## src/rtl/pass_request_ctrl.sv

```systemverilog
// pass_request_ctrl: synchronise/debounce a pedestrian button, hold the request until the light is not green, pulse pass, then lock out.
// Defining PASS_STAT_EN adds a 16-bit wrapping pass_cnt output counting pass pulses.
module pass_request_ctrl #(
    parameter int SYNC_STAGES    = 2,
    parameter int DB_CYCLES      = 16,
    parameter int HOLDOFF_CYCLES = 1024
) (
    input  logic        clk,
    input  logic        rst,
    input  logic        btn_raw,
    input  logic        g_in,
    output logic        pass,
    output logic        pending,
`ifdef PASS_STAT_EN
    output logic        busy,
    output logic [15:0] pass_cnt
`else
    output logic        busy
`endif
);
    localparam int CMAX = DB_CYCLES > HOLDOFF_CYCLES ? DB_CYCLES : HOLDOFF_CYCLES;
    localparam int CW = $clog2(CMAX + 1);
    localparam logic [CW-1:0] DB_LAST = CW'(DB_CYCLES - 1);
    localparam logic [CW-1:0] HO_LAST = CW'(HOLDOFF_CYCLES - 1);

    typedef enum logic [2:0] {
        IDLE         = 3'd0,
        DEBOUNCE     = 3'd1,
        PENDING      = 3'd2,
        HOLDOFF      = 3'd3,
        WAIT_RELEASE = 3'd4
    } state_t;

    state_t                 state;
    logic [CW-1:0]          cnt;
    logic [SYNC_STAGES-1:0] sync;
    logic                   btn_s;

    assign btn_s   = sync[SYNC_STAGES-1];
    assign pending = state == PENDING;
    assign busy    = state == HOLDOFF || state == WAIT_RELEASE;

    always_ff @(posedge clk or negedge rst) begin
        if (!rst) sync <= '0;
        else      sync <= {sync[SYNC_STAGES-2:0], btn_raw};
    end

    // cnt is cleared on every transition so each state starts counting from zero
    always_ff @(posedge clk or negedge rst) begin
        if (!rst) begin
            state <= IDLE;
            cnt   <= '0;
            pass  <= 1'b0;
        end else begin
            pass <= 1'b0;
            case (state)
                IDLE: if (btn_s) begin
                    state <= DEBOUNCE;
                    cnt   <= '0;
                end
                DEBOUNCE: if (!btn_s) begin
                    state <= IDLE;
                    cnt   <= '0;
                end else if (cnt == DB_LAST) begin
                    state <= PENDING;
                    cnt   <= '0;
                end else cnt <= cnt + CW'(1);
                PENDING: if (!g_in) begin
                    state <= HOLDOFF;
                    cnt   <= '0;
                    pass  <= 1'b1;
                end
                HOLDOFF: if (cnt == HO_LAST) begin
                    state <= btn_s ? WAIT_RELEASE : IDLE;
                    cnt   <= '0;
                end else cnt <= cnt + CW'(1);
                WAIT_RELEASE: if (!btn_s) begin
                    state <= IDLE;
                    cnt   <= '0;
                end
                default: begin
                    state <= IDLE;
                    cnt   <= '0;
                end
            endcase
        end
    end

`ifdef PASS_STAT_EN
    always_ff @(posedge clk or negedge rst) begin
        if (!rst)                         pass_cnt <= '0;
        else if (state == PENDING && !g_in) pass_cnt <= pass_cnt + 16'd1;
    end
`endif
endmodule

```

## config.mk

```make
export PLATFORM = asap7
export DESIGN_NAME = pass_request_ctrl
export DESIGN_NICKNAME = d
export VERILOG_FILES = /design/src/rtl/pass_request_ctrl.sv
export SDC_FILE = /design/constraint.sdc
export NUM_CORES = 1
export LEC_CHECK = 0
export ABC_AREA = 1
export BUFFER_PORTS_ARGS = -buffer_cell BUFx2_ASAP7_75t_R
export CORE_MARGIN = 2.5
export CORE_UTILIZATION = 60
export CORNER = TC
export DETAILED_ROUTE_END_ITERATION = 12
export HOLD_SLACK_MARGIN = 5.0
export PLACE_DENSITY_LB_ADDON = 0.1
export REMOVE_ABC_BUFFERS = 1
export SLEW_MARGIN = 20
export SYNTH_ARGS = -nofsm -noshare
export SYNTH_HDL_FRONTEND = slang
export SYNTH_SLANG_ARGS = --single-unit
```

## constraint.sdc

```tcl
# times in ps, capacitances in fF
create_clock -name clk -period 350 [get_ports clk]
set_clock_uncertainty 10 [all_clocks]
set_input_delay 0 -clock clk [delete_from_list [all_inputs] [get_ports clk]]
set_output_delay 0 -clock clk [all_outputs]
set_load 10 [all_outputs]
```

After elaboration in Yosys (flattened, before gate mapping)
Cells that the tools add are included.
Widths: inputs -> output; s select.
- output and inout port bits: 3
- register bits after elaboration: 17
- input bits: 4
- logic and storage cells: 37
- reduce and logical (&&, ||, !) cells: 4
- muxes and demuxes: 17
- equal/unequal tests: 11
- add/subtract/negate cells: 1
- operator list (kind ; count):
    $mux 11 ; 6
    $pmux 11 s5 ; 1
    $mux 3 ; 7
    $pmux 3 s5 ; 1
    $add 11x1->11 const B ; 1
    $eq 11x10->1 const B ; 1
    $eq 11x4->1 const B ; 1
    $eq 3x2->1 const B ; 2
    $ne 2x2->1 const B ; 3
    $reduce_and 5->1 ; 1
    $eq 3x1->1 const B ; 1
    $eq 3x3->1 const B ; 1
    $logic_not 3->1 ; 1
    $ne 3x3->1 const B ; 1
    $reduce_and 3->1 ; 1
    $mux 1 ; 2
    $ne 2x1->1 const B ; 1
    $logic_or 1x1->1 ; 1

Longest topological paths before layout
Gate-level depths: netlist of run 1.
- word-level depth: 4
- depth in mapped cells: 9
- mapped depth without buffers: 8

Worst setup path before layout of run 1
Ideal clock, no wire load.
- kind: register to register
- start: register state[1]
- end: register cnt[3]
- cell stages (with the launch flop): 6
- data required time: 312.0 ps
- path slack: 78.1 ps
- library setup time: 28.0 ps
- path buffers: 1
- period minus slack after synthesis: 271.9 ps
- data arrival time: 233.9 ps
- path through: DFFASRHQNx1 -> INVx2 -> AND3x2 -> AOI21x1 -> BUFx3 -> OAI22x1
- word-level cells in the longest chain between the ends: 3
- elaborated cells on any way between the ends: 10
- those cells by class: eq/ne (7); mux (1); reduce/logical (2)
- ends and longest elaborated chain (item ; RTL line ; RTL):
    from (decl) ; 34 ; state_t state;
    from (signal assigned) ; 74 ; state <= btn_s ? WAIT_RELEASE : IDLE;
    $eq 3x2->1 (*) ; - ;
    via pending ; 13 ; output logic pending,
    $ne 2x2->1 (no source line) ; - ;
    $reduce_and 3->1 (no source line) ; - ;
    to (signal assigned) ; 67 ; end else cnt <= cnt + CW'(1);
    to (signal assigned) ; 76 ; end else cnt <= cnt + CW'(1);
    to (decl) ; 35 ; logic [CW-1:0] cnt;
The timed path passes the listed nets; every way through them passes the cells marked *.
A chain may end at the register's enable or synchronous reset.

Worst setup path after layout of run 1
- start: register cnt[6]
- end: register cnt[0]
- word-level cells in the longest chain between the ends: 4
- elaborated cells on any way between the ends: 6
- those cells by class: eq/ne (2); mux (4)
- ends and longest elaborated chain (item ; RTL line ; RTL):
    $eq 11x4->1 ; 64 ; end else if (cnt == DB_LAST) begin
    $mux 11 ; 64 ;
    $mux 11 ; 61 ; DEBOUNCE: if (!btn_s) begin
    $pmux 11 s5 (*) ; 56 ; case (state)
Mark *: on every way between the ends. The rest lies on a longest branch, timed or not.

==> results of run 1 <==
## Yosys cell counts
master / instances
NOR2x2: 2
OAI22x1: 8
AO21x1: 4
AND2x2: 3
XOR2x2: 6
AOI21x1: 7
BUFx6f: 2
AND4x1: 1
OR2x2: 2
OA21x2: 1
NAND2x2: 2
NAND2x1: 10
AND3x2: 2
BUFx3: 2
TIEHIx1: 1
INVx2: 3
AND3x1: 3
NOR2x1: 12
NOR3x1: 3
DFFASRHQNx1: 17
NAND3x1: 3
INVx1: 12
OAI21x1: 4
OR4x1: 1
XNOR2x2: 2
OR3x1: 2
## placed cells by master (no fill, tap or decap), drive strengths merged
master and instances:
XNOR2 2, OAI21 4, OAI22 8, OR4 1, OR3 2, OA21 1, AND3 5, DFFASRHQN 17
NAND2 12, AO21 4, BUF 22, NAND3 3, OR2 2, AND2 3, XOR2 6, NOR3 3
INV 15, AOI21 7, AND4 1, TIEHI 17, NOR2 14
## sequential cells by signal, summed over array words and instances, names as in the netlist
signal  count
state       3
sync        2
cnt        11
pass        1
## area by class of cell
class	instances	area, um^2	share of cell area, %
Tie cell	17	0.7436	3.815
Tap cell	36	1.050	5.385
Clock buffer	4	0.2916	1.496
Inverter	15	0.6998	3.590
Timing Repair Buffer	18	1.327	6.806
Multi-Input combinational cell	78	8.938	45.85
Sequential cell	17	6.444	33.06
## cell families after synthesis
group / Yosys count
buffers and inverters: 19
flip-flops: 17
AO/OA/AOI/OAI: 24
other: 1
AND/OR/NAND/NOR: 46
XOR/XNOR: 8
## path summary, 6_finish.rpt
path	startpoint	to	slack, ps	cells past startpoint
min in group clk	btn_raw	sync[0]	10	5
worst min register to register	sync[0]	sync[1]	36	1
worst max register to register	cnt[6]	cnt[0]	62	8
worst min-delay path	rst	pass	9	5
worst max-delay path	cnt[6]	cnt[0]	62	8
max in group asynchronous	rst	cnt[5]	296	5
## where the power goes
part	internal (mW)	leakage (nW)	switching, mW
combinational	0.0465	10.0	0.0888
sequential	0.0536	2.60	0.0139
clock	0.0117	0.273	0.0174
## timing repair
item	4_1_cts	5_1_grt
setup buffers	0	0
hold endpoints to repair	22	0
hold buffers	11	0
gates resized for setup	0	0
## per-layer routing
metal  part of all wire, %  global-route usage [%]  routed length (um)
M3                      52                   6.633                 128
M7                       0                       0                   0
M4                      10                   1.141                  25
M2                      35                   6.704                  86
M5                     1.6                  0.8353                   4
M6                       0                       0                   0
## worst reg2reg max path: cells and delay by family (launching register included)
kind	cells	stage delay (ps)
simple gates	5	105
flops	1	92
compound gates	2	52
buf+inv	1	13
## through the flow
stage                     util [%]  power, mW
after floorplan                  -     0.1818
after global placement       73.03     0.2015
after detailed placement     73.03     0.2026
after CTS                    77.37     0.2332
after global routing         77.37     0.2403
final                        77.37     0.2318
==> flow_summary.toml, run 1 <==
[run_status]
status = "finished, final reports clean"

[sta]
rsz0062_at_grt = "no"
fmax_mhz = 3478
drv_slew = 0
slew-limit-headroom_pct = 76.16
layout_setup_ws_ps = 62.46
setup_viol_count_final = 0
hold_viol = 0
fin_tns_setup_ps = 0
worstMarginPinSlew_ps = 76.30
timing.hold.ws_ps = 9.184
period_needed_ps = 287.5
timing.final.crit_share_pct = 82.16

[drt]
wl_per_cell_um = 1.324
dr_total_vias = 1072
vias_per_cell = 5.795
drc_errors = 0
dr.first_iter.drc_count = 3
routed_wl_um = 245
detail-route-antenna-nets = 0
drtPass1Iterations = 6

[worst_setup_path]
slowest_delay_ps = 92
cpMostUsedCell = "NAND2x1"
critPathKind = "flop to flop"
path_cells = "NAND2x2 -> INVx1 -> NAND2x1 -> NOR2x1 -> AOI21x1 -> NOR2x2 -> NAND2x1 -> OA21x2"
cp-start-kind = "flop"
end_kind = "flop"
cpMaxStageDelayCell = "DFFASRHQNx1"
critPathRequiredTime_ps = 368
critPathBufInv = 1
critPathArrivalTime_ps = 306
critPathTopFamily = "simple AND/OR/NAND/NOR gates"
critPathMaxFanout = 7

[die]
start_util_pct = 65.86
die_h_um = 10.26
die_area_um2 = 105.2
die_x_um = 10.26
rows = 18
coreArea_um2 = 25.19
ioPinCount = 7

[placement]
dpl_worst_slack_ps = 63.65
hpwl_um = 189
io_buffer_count = 6
placed_area_um2 = 18.40
post-place-cells = 170
gp_congestion = 0.4753

[synthesis]
synth-xor-area-share_pct = 7.733
synthSimpleGateAreaFrac_pct = 28.65
ys_seq_area_share_pct = 38.84
synth_top_area_share_pct = 38.84
synthCells = 115
ys_ff_latch = 17
synth_compound_area_share_pct = 17.49
ys_top_cells_by_area = "DFFASRHQNx1 39%, OAI22x1 7.0%, NOR2x1 6.3%"
avgSynthCellArea_um2 = 0.1443
yosysWarnings = 1
synthAdderAreaFrac_pct = 0
synth_comb_area_leader = "simple AND/OR/NAND/NOR gates"
synth_top_area_cell = "DFFASRHQNx1"
syn_area_um2 = 16.59
synth_cell_types = 26

[global_routing]
grt_pass1_wl_um = 438
grt_pass1_vias = 1014
grt_util_all_layers_pct = 3.174
grt_max_degree = 18
overflow = 0

[final_layout]
layout-drive-gt1-share_pct = 30.20
diodes = 0
final-instance-count-excl-fill = 185
fin_area_um2 = 19.49
nNetsFinal = 154
area_growth_pct = 17.49
fillers = 127

[pwr]
powerDensity_nw_per_um2 = 11890
ir_drop_mv = 6.911
p_leak_nw = 12.90

[clock_tree]
cts.clk_slew.worst_paths_ps = 29
clk_latency_ps = 44
cts_tree = "done"
root_buffer = "BUFx2"
cts_buffers = 3
htree_levels = 1
clockBufferDepth = 2
clock-sinks = 17

[hold_path]
hold_class = "input port to async pin"

[flow_run]
cap_viol_max_count = 0
No activity file was read; power rests on OpenSTA's default activity.
==> run 2, diff against run 1 <==
--- a/config.mk
+++ b/config.mk
@@ -8,7 +8,7 @@
 export ABC_AREA = 1
 export BUFFER_PORTS_ARGS = -buffer_cell BUFx2_ASAP7_75t_R
 export CORE_MARGIN = 2.5
-export CORE_UTILIZATION = 60
+export CORE_UTILIZATION = 54
 export CORNER = TC
 export DETAILED_ROUTE_END_ITERATION = 12
 export HOLD_SLACK_MARGIN = 5.0
==> constraint.sdc (replaced) <==
# times in ps, capacitances in fF
create_clock -name clk -period 260 [get_ports clk]
set_clock_uncertainty 10 [all_clocks]
set_input_delay 0 -clock clk [delete_from_list [all_inputs] [get_ports clk]]
set_output_delay 0 -clock clk [all_outputs]
set_load 10 [all_outputs]
==> flow_summary.toml, run 2 (synthesis gave the netlist of run 1 again) <==
[final_layout]
final_cell_mix = "31 x BUFx3, 20 x BUFx2, 17 x DFFASRHQNx1, 17 x TIEHIx1, 12 x NOR2x1"
largest_reg_flops = 11
top_register = "cnt"
nNetsFinal = 186
layout-drive-gt1-share_pct = 43.09
final_common_cell = "BUFx3"
area_growth_pct = 35.94
diodes = 0
final_util_pct = 80.61
reg_top3 = "cnt x11, state x3, sync x2"

[die]
die_h_um = 10.54
die_area_um2 = 111.2
ioPinCount = 7
die_x_um = 10.54
start_util_pct = 59.30
rows = 19
coreArea_um2 = 27.98

[clock_tree]
clock-sinks = 17
cts_buffers = 3
root_buffer = "BUFx2"
htree_levels = 1
cts.clk_slew.worst_paths_ps = 31
clockBufferDepth = 2
clk_latency_ps = 45
cts_tree = "done"

[worst_setup_path]
path_cells = "BUFx3 -> AND2x2 -> AND3x1 -> AOI21x1 -> BUFx6f -> BUFx3 -> OAI22x1"
end_kind = "flop"
cp-start-kind = "flop"
critPathBufInv = 3
cpMostUsedCell = "BUFx3"
r2r_slack_ps = 7
rr_endpoint = "cnt[8]"
critPathKind = "flop to flop"
critPathMaxFanout = 11
reg2reg_from = "state[1]"
critPathArrivalTime_ps = 270
critPathRequiredTime_ps = 277
slowest_delay_ps = 72
critPathTopFamily = "buffers and inverters"
cpMaxStageDelayCell = "DFFASRHQNx1"
r2r_cells = 7

[sta]
period_needed_ps = 253.0
rsz0062_at_grt = "yes"
setup_viol_count_final = 0
timing.final.crit_share_pct = 97.30
drv_slew = 0
worstMarginPinSlew_ps = 75.48
fmax_mhz = 3953
slew-limit-headroom_pct = 76.41
hold_viol = 0

[global_routing]
grt_util_all_layers_pct = 3.279
grt_pass1_vias = 1131
grt_max_degree = 18
grt_pass1_wl_um = 486
overflow = 0

[pwr]
p_leak_nw = 18.64
power_mw = 0.3880
ir_drop_mv = 10.89
powerDensity_nw_per_um2 = 17200

[run_status]
status = "finished, final reports clean"

[drt]
drc_errors = 0
vias_per_cell = 5.301
drtPass1Iterations = 4
dr_total_vias = 1161
routed_wl_um = 288
wl_per_cell_um = 1.315
detail-route-antenna-nets = 0
dr.first_iter.drc_count = 30

[placement]
hpwl_um = 207
gp_congestion = 0.4812
io_buffer_count = 6

[hold_path]
min_delay_worst_endpoint = "cnt[9]"
hp-start = "g_in"
hold_class = "input port to flop"
holdPathStages = 5

[flow_run]
cap_viol_max_count = 0
run 2: cell count changes in the layout (fill, tap and decap cells not counted):
| cell | previous run | this run |
|---|---|---|
| BUFx3 | 1 | 31 |
| BUFx2 | 21 | 20 |
| BUFx6f | 0 | 3 |
| INVx1 | 12 | 11 |
| INVx2 | 3 | 4 |
run 2: worst max path at each step:
stage / from / to / slack, ps / cells past startpoint
2_1_floorplan: state[1] / state[1] / -56 / 6
3_3_place_gp: cnt[6] / cnt[2] / 1 / 8
3_5_place_dp: cnt[6] / cnt[1] / -0.6 / 8
4_1_cts: cnt[6] / cnt[2] / 0.7 / 8
5_1_grt: cnt[9] / cnt[1] / -2 / 8
6_report: state[1] / cnt[8] / 7 / 7
run 2: where the power goes:
part / leakage, nW / switching, mW / internal, mW
registers: 2.60 / 0.0128 / 0.0720
clock network: 0.273 / 0.0248 / 0.0157
logic: 15.8 / 0.141 / 0.122
total: 18.6 / 0.178 / 0.210
run 2: what timing repair did:
item,CTS,global route
pin swaps,1,2
gates resized for setup,0,2
cloned,0,0
setup endpoints to repair,4,5
endpoints found under the hold margin,31,0
setup buffers,4,7
hold buffers,11,0
run 2: metrics by stage:
step | hold WS, ps | setup WS (ps) | TNS, ps | cells | instance area [um^2]
2_1_floorplan | -31.16 | -55.79 | -302.9 | 127 | 16.83
3_3_place_gp | -4.500 | 1.209 | 0 | 193 | 20.41
3_5_place_dp | -4.386 | -0.5951 | -1.707 | 193 | 20.41
4_1_cts | 6.332 | 0.6569 | 0 | 212 | 21.91
5_1_grt | 8.222 | -2.190 | -4.010 | 219 | 22.56
6_report | 8.183 | 7.007 | 0 | 219 | 22.56
run 2: cell type report:
type                            instances  area [um^2]
Multi-Input combinational cell         78        8.938
Sequential cell                        17        6.444
Fill cell                             137        5.424
Timing Repair Buffer                   50        4.316
Tap cell                               38        1.108
Tie cell                               17       0.7436
Inverter                               15       0.7144
Clock buffer                            4       0.2916
run 2: routing by layer:
metal	vias up	GRT usage (%)	routed length [um]
M1	488	-	-
M2	633	7.217	112
M3	33	6.667	149
M4	7	1.120	19
M5	0	0.8029	6
M6	0	0	0
M7	-	0	0
run 2: worst min-delay path, stage by stage:
cell and delay (ps):
BUFx2 15, BUFx2 19, AOI21x1 18, BUFx3 21, OAI22x1 8
